<file path="config.mk">
export PLATFORM = ihp-sg13g2
export DESIGN_NAME = kiwi_objbank_arbiter
export DESIGN_NICKNAME = d
export VERILOG_FILES = /design/src/rtl/kiwi_objbank_arbiter.sv
export SDC_FILE = /design/constraint.sdc
export NUM_CORES = 1
export LEC_CHECK = 0
export BUFFER_PORTS_ARGS = -buffer_cell sg13g2_buf_2
export CORE_ASPECT_RATIO = 1.5
export CORE_MARGIN = 30
export CORE_UTILIZATION = 55
export CTS_CLUSTER_DIAMETER = 80
export DETAILED_ROUTE_END_ITERATION = 7
export PLACE_DENSITY = 0.78
export SYNTH_ARGS = -nofsm -noshare
export SYNTH_HDL_FRONTEND = slang
export SYNTH_SLANG_ARGS = --single-unit
export TNS_END_PERCENT = 10
</file>
<file path="constraint.sdc">
create_clock -name clk -period 6.1 [get_ports clk]
set_input_delay 0.305 -clock clk [delete_from_list [all_inputs] [get_ports clk]]
set_output_delay 0.305 -clock clk [all_outputs]
set_load 0.1 [all_outputs]
</file>
<file path="src/rtl/kiwi_objbank_arbiter.sv">
`default_nettype none
// ============================================================================
// Module   : kiwi_objbank_arbiter
// Purpose  : Banked object-field store shared by two requesters. Logical
//            handles are translated through a swappable handle table, and
//            requesters are arbitrated round-robin. A pending swap command
//            takes priority over both requesters.
// Options  : define KIWI_OBJBANK_STATS_EN to add the saturating
//            conflict_cnt and swap_cnt statistics outputs.
// Revision : 1.0 - initial release
// ============================================================================
module kiwi_objbank_arbiter #(
  parameter int NOBJ   = 2,
  parameter int NFIELD = 4,
  parameter int DW     = 32,
  parameter int HW     = 1,
  parameter int FW     = 2
) (
  input  logic          clk,
  input  logic          reset,
  // requester 0
  input  logic          r0_req,
  input  logic          r0_we,
  input  logic [HW-1:0] r0_handle,
  input  logic [FW-1:0] r0_field,
  input  logic [DW-1:0] r0_wdata,
  output logic          r0_gnt,
  output logic          r0_rvalid,
  output logic [DW-1:0] r0_rdata,
  // requester 1
  input  logic          r1_req,
  input  logic          r1_we,
  input  logic [HW-1:0] r1_handle,
  input  logic [FW-1:0] r1_field,
  input  logic [DW-1:0] r1_wdata,
  output logic          r1_gnt,
  output logic          r1_rvalid,
  output logic [DW-1:0] r1_rdata,
  // handle swap command
  input  logic          swap_req,
  input  logic [HW-1:0] swap_a,
  input  logic [HW-1:0] swap_b,
  output logic          swap_done,
`ifdef KIWI_OBJBANK_STATS_EN
  output logic [15:0]   conflict_cnt,
  output logic [15:0]   swap_cnt,
`endif
  output logic          busy
);

  typedef enum logic [0:0] {
    S_IDLE = 1'b0,
    S_SWAP = 1'b1
  } state_t;

  // NFIELD never exceeds 2**FW, so it fits in FW+1 bits for the range check.
  localparam logic [FW:0] c_NFIELD = (FW+1)'(NFIELD);

  state_t        r_state;
  logic          r_busy;
  logic          r_swap_done;
  logic          r_last;
  logic [HW-1:0] r_map [NOBJ];
  logic [DW-1:0] r_mem [NOBJ][NFIELD];
  logic          r_rvalid0;
  logic          r_rvalid1;
  logic [DW-1:0] r_rdata0;
  logic [DW-1:0] r_rdata1;

  logic          w_idle;
  logic          w_swap_take;
  logic          w_arb;
  logic          w_gnt0;
  logic          w_gnt1;
  logic [HW-1:0] w_phys0;
  logic [HW-1:0] w_phys1;
  logic          w_f0_ok;
  logic          w_f1_ok;
  logic [DW-1:0] w_rd0;
  logic [DW-1:0] w_rd1;

  // The swap requester keeps swap_req high until it observes swap_done, so
  // the acknowledge cycle must not start a second swap.
  assign w_idle      = (r_state == S_IDLE);
  assign w_swap_take = swap_req & ~r_swap_done;
  assign w_arb       = w_idle & ~w_swap_take;

  // Tie goes to whoever did not win last; grants never look at data inputs.
  assign w_gnt0 = w_arb & r0_req & (~r1_req |  r_last);
  assign w_gnt1 = w_arb & r1_req & (~r0_req | ~r_last);

  // Handle translation uses the table as it stands before this clock edge.
  assign w_phys0 = r_map[r0_handle];
  assign w_phys1 = r_map[r1_handle];
  assign w_f0_ok = ({1'b0, r0_field} < c_NFIELD);
  assign w_f1_ok = ({1'b0, r1_field} < c_NFIELD);
  assign w_rd0   = w_f0_ok ? r_mem[w_phys0][r0_field] : '0;
  assign w_rd1   = w_f1_ok ? r_mem[w_phys1][r1_field] : '0;

  // Control FSM: one-cycle swap state with atomic handle-table exchange.
  always_ff @(posedge clk or posedge reset) begin
    if (reset) begin
      r_state     <= S_IDLE;
      r_busy      <= 1'b0;
      r_swap_done <= 1'b0;
      for (int i = 0; i < NOBJ; i++) begin
        r_map[i] <= HW'(i);
      end
    end else begin
      case (r_state)
        S_IDLE: begin
          r_swap_done <= 1'b0;
          if (w_swap_take) begin
            r_state <= S_SWAP;
            r_busy  <= 1'b1;
          end
        end
        S_SWAP: begin
          // Both sides read the old table, so swap_a == swap_b is a no-op.
          r_map[swap_a] <= r_map[swap_b];
          r_map[swap_b] <= r_map[swap_a];
          r_swap_done   <= 1'b1;
          r_busy        <= 1'b0;
          r_state       <= S_IDLE;
        end
        default: begin
          r_state     <= S_IDLE;
          r_busy      <= 1'b0;
          r_swap_done <= 1'b0;
        end
      endcase
    end
  end

  // Field storage: granted writes land at the edge, out-of-range fields drop.
  always_ff @(posedge clk or posedge reset) begin
    if (reset) begin
      for (int i = 0; i < NOBJ; i++) begin
        for (int j = 0; j < NFIELD; j++) begin
          r_mem[i][j] <= '0;
        end
      end
    end else begin
      if (w_gnt0 && r0_we && w_f0_ok) begin
        r_mem[w_phys0][r0_field] <= r0_wdata;
      end
      if (w_gnt1 && r1_we && w_f1_ok) begin
        r_mem[w_phys1][r1_field] <= r1_wdata;
      end
    end
  end

  // Round-robin history and registered read return (latency 1).
  always_ff @(posedge clk or posedge reset) begin
    if (reset) begin
      r_last    <= 1'b1;
      r_rvalid0 <= 1'b0;
      r_rvalid1 <= 1'b0;
      r_rdata0  <= '0;
      r_rdata1  <= '0;
    end else begin
      if (w_gnt0) begin
        r_last <= 1'b0;
      end else if (w_gnt1) begin
        r_last <= 1'b1;
      end
      r_rvalid0 <= w_gnt0 & ~r0_we;
      r_rvalid1 <= w_gnt1 & ~r1_we;
      if (w_gnt0 && !r0_we) begin
        r_rdata0 <= w_rd0;
      end
      if (w_gnt1 && !r1_we) begin
        r_rdata1 <= w_rd1;
      end
    end
  end

`ifdef KIWI_OBJBANK_STATS_EN
  logic [15:0] r_conflict_cnt;
  logic [15:0] r_swap_cnt;
  logic        w_conflict;

  assign w_conflict = w_idle & ((r0_req & r1_req) | ((r0_req | r1_req) & swap_req));

  // Saturating statistics counters; swap_cnt steps with each swap commit.
  always_ff @(posedge clk or posedge reset) begin
    if (reset) begin
      r_conflict_cnt <= '0;
      r_swap_cnt     <= '0;
    end else begin
      if (w_conflict && (r_conflict_cnt != 16'hFFFF)) begin
        r_conflict_cnt <= r_conflict_cnt + 16'd1;
      end
      if ((r_state == S_SWAP) && (r_swap_cnt != 16'hFFFF)) begin
        r_swap_cnt <= r_swap_cnt + 16'd1;
      end
    end
  end

  assign conflict_cnt = r_conflict_cnt;
  assign swap_cnt     = r_swap_cnt;
`endif

  assign r0_gnt    = w_gnt0;
  assign r1_gnt    = w_gnt1;
  assign r0_rvalid = r_rvalid0;
  assign r1_rvalid = r_rvalid1;
  assign r0_rdata  = r_rdata0;
  assign r1_rdata  = r_rdata1;
  assign swap_done = r_swap_done;
  assign busy      = r_busy;

endmodule
`default_nettype wire

</file>
==> metrics <==
outcome=finished, final reports clean; DRT iter0 DRCs=between 1500 and 2000; count of warnings emitted by yosys=1; maximum capacitance violations=0; Worst-path clk slew=0.03 ns; number of pins with negative max-slew slack in the final report=0; post-route fraction of the period consumed by the critical path=a little over two fifths; Power Dens Cells=around 250 nW/um^2; sequential element share of the synthesized area=between 40 and 50%; Final Instance Area=between 30000 and 40000 um^2; pins over their fanout limit=0; FF+latch area=16100 um^2; total core area=between 60000 and 70000 um^2; number of global-route vias before repair=~16000; Gates resized, CTS repair=0; pin count of the biggest net entering global routing=9; leading cell types by total area after synthesis=sg13g2_dfrbpq_1 (44%), sg13g2_mux2_1 (21%), sg13g2_mux4_1 (5.0%); Hold WC Path Type=in2reg; routed wl Metal3=about 40000 um; y dimension of the die=roughly 380 um; Initial Util=55.4%; Relative slew margins=between 60% and 70%; Layout Cells excl Fill=between 2000 and 2500; library cells used by synthesis=31; DR pass1 iterations=6; Cells after Synth=roughly 1900; Sum Neg Setup Slack=0 ns; number of top-level pins=149; estimated wirelength of the detail-placed design=72600 um; Worst Path Class, Setup=reg2reg; count of hold-fix buffers inserted at cts=0; startpoint of the most critical setup path=swap_done; share of post-route cells with drive strength above 1=about a tenth; cell type contributing the most total cell area after synthesis=sg13g2_dfrbpq_1; synthesized cell area=roughly 36000 um^2; Max H-tree Level=3; number of fillers in the final layout=about 3200; Metal2 WL=between 40000 and 50000 um; vias after detailed routing=~17000; Setup WS post-layout=3.52 ns; Post-Synthesis Mean Instance Area=around 20 um^2; transition time at the pin with the least slew margin=roughly 0.84 ns; area of placed instances=between 30000 and 40000 um^2; wire length of the first global-routing pass=between 100000 and 150000 um; clock tree from TritonCTS=built; TAP cells=0; final setup violation count=0; Num CTS Buffers=50; number of nets produced by synthesis=just under 2000; Worst Clk Skew=roughly 0.009 ns; number of sinks handled by clock tree synthesis=328; Metal4 wire length=around 11000 um; Worst-Skew Late Latency=0.29 ns; top achievable clock speed=387 MHz; number of antenna diodes=0; GRT Resource Usage Total=12.0%; DR vias/cell=about 8; final critical-path required period=around 2.6 ns; Max FO, Critical Path=7; Avg WL per Cell=around 46 um; worst-case vdd ir drop=approximately 3.5 mV; initial antenna violation count=0; Min-Delay Startpoint=swap_req; Final GP Congestion=about 0.56; final global-route overflow total=0; final net count=between 2000 and 2500; port bufs=between 100 and 150; CP Launch Type=flip-flop; CP Data Arrival Time=2.73 ns; endpoint class of the critical path=flip-flop; area share of the largest cell type after synthesis=44.1%; total leakage power=just under 2000 nW; Die W=270 um; maximum buffer depth of the clock tree=3; count of state elements after synthesis=328; area of the die=roughly 100000 um^2; number of cells in the design after placement=approximately 2000; area used by multi-input combinational logic=around 17000 um^2; clock tree root driver cell=sg13g2_buf_16; DRC viols=0; unrepaired setup endpoints after global routing=false; number of failing hold endpoints at the final stage=0; worst setup timing slack at the placement stage=3.46 ns; post-synthesis to final-layout area growth=6.65%; remaining antenna violation count=0; Critical R2R Launch=swap_done; total length of routed wires=about 95000 um; required arrival time at the worst endpoint=approximately 6.3 ns; post-CTS setup buffer count=0; row count=between 80 and 90
==> cell type report <==
cell class,instances,share of cell area (%)
Clock buffer,57,6.65
Inverter,65,0.938
Multi-Input combinational cell,1219,42.9
Sequential cell,328,41.3
Timing Repair Buffer,399,8.14
==> cells in the mapped netlist <==
cell type and number:
sg13g2_a21o_1 11, sg13g2_inv_1 63, sg13g2_nand2b_1 17, sg13g2_a21oi_1 147, sg13g2_inv_4 2, sg13g2_nor3_2 3, sg13g2_and4_1 11, sg13g2_nor2_1 12
sg13g2_nand2_1 158, sg13g2_a221oi_1 23, sg13g2_a22oi_1 162, sg13g2_and2_1 35, sg13g2_nand3_1 31, sg13g2_and3_1 4, sg13g2_mux4_1 48, sg13g2_nand4_1 34
sg13g2_dfrbpq_1 328, sg13g2_nor3_1 5, sg13g2_buf_8 55, sg13g2_nor4_1 1, sg13g2_or2_1 2, sg13g2_nor2b_1 5, sg13g2_buf_2 55, sg13g2_buf_4 49
sg13g2_nand2_2 4, sg13g2_nor2b_2 1, sg13g2_buf_1 88, sg13g2_xor2_1 1, sg13g2_mux2_1 430, sg13g2_o21ai_1 74, sg13g2_buf_16 4
==> flip-flops by register name, indices dropped and copies added (netlist names) <==
| signal | flops |
|---|---|
| r1_rdata | 32 |
| r1_rvalid | 1 |
| r_map | 2 |
| swap_done | 1 |
| r_state | 1 |
| r0_rvalid | 1 |
| r_last | 1 |
| r0_rdata | 32 |
| r_mem | 256 |
| busy | 1 |
==> kinds of logic (layout without fill, tap and decap cells) <==
logic type	Yosys count	after routing	synth area share, %
AND/OR/NAND/NOR	323	323	7.66
XOR/XNOR	1	1	0.0398
multiplexers	478	478	26.4
buffers and inverters	316	521	10.1
AO/OA/AOI/OAI	417	417	11.6
flip-flops	328	328	44.1
==> report_power, final <==
group | internal [mW] | switching [mW] | total, mW
combinational | 1.20 | 1.60 | 2.80
sequential | 4.26 | 0.529 | 4.79
clock | 1.36 | 0.680 | 2.04
==> stage by stage <==
stage / power (mW) / hold slack, ns / utilization [%]
after floorplan: 6.93 / 0.195 / -
after global placement: 7.44 / 0.230 / 55.1
after detailed placement: 7.54 / 0.243 / 55.1
after CTS: 9.58 / 0.183 / 59.1
after global routing: 9.92 / 0.193 / 59.1
final: 9.62 / 0.250 / 59.1
==> per-layer routing <==
layer / up-vias / part of all wire, % / track usage (%)
Metal4: 49 / 12 / 1.80
Metal3: 1290 / 42 / 17.8
Metal1: 7474 / - / -
Metal2: 8189 / 46 / 29.8
Metal5: - / 0.35 / 0
==> layout by cell type (no fill, tap or decap) <==
cell type / n
sg13g2_inv_1: 63
sg13g2_nand4_1: 34
sg13g2_buf_1: 251
sg13g2_nor3_1: 5
sg13g2_and3_1: 4
sg13g2_nand2_2: 4
sg13g2_xor2_1: 1
sg13g2_inv_4: 2
sg13g2_a221oi_1: 23
sg13g2_a21o_1: 11
sg13g2_a21oi_1: 147
sg13g2_nor3_2: 3
sg13g2_nor2b_2: 1
sg13g2_buf_2: 148
sg13g2_nor2_1: 12
sg13g2_o21ai_1: 74
sg13g2_nand3_1: 31
sg13g2_and4_1: 11
sg13g2_nand2b_1: 17
sg13g2_nor2b_1: 5
sg13g2_dfrbpq_1: 328
sg13g2_nand2_1: 158
sg13g2_or2_1: 2
sg13g2_mux4_1: 48
sg13g2_buf_16: 57
sg13g2_nor4_1: 1
sg13g2_a22oi_1: 162
sg13g2_mux2_1: 430
sg13g2_and2_1: 35
==> final timing paths <==
check | end | slack, ns | cells after the start
max | r_mem[174] | 3.52 | 10
min reg2reg | swap_done | 0.25 | 0
min in group asynchronous | r_mem[209] | 0.33 | 2
max reg2reg | r_mem[174] | 3.52 | 10
min | r_state | 0.25 | 3
max in group asynchronous | r1_rdata[29] | 3.93 | 9
==> critical path: stages, from the launching register on <==
cell             delay, ns
sg13g2_dfrbpq_1       0.18
sg13g2_nand2b_1       0.12
sg13g2_nand4_1        0.54
sg13g2_nor3_1         0.51
sg13g2_buf_1          0.26
sg13g2_buf_1          0.19
sg13g2_buf_1          0.15
sg13g2_buf_1          0.17
sg13g2_buf_1          0.19
sg13g2_a21oi_1        0.06
sg13g2_a22oi_1        0.09
Power figures use the tool's default switching activity.
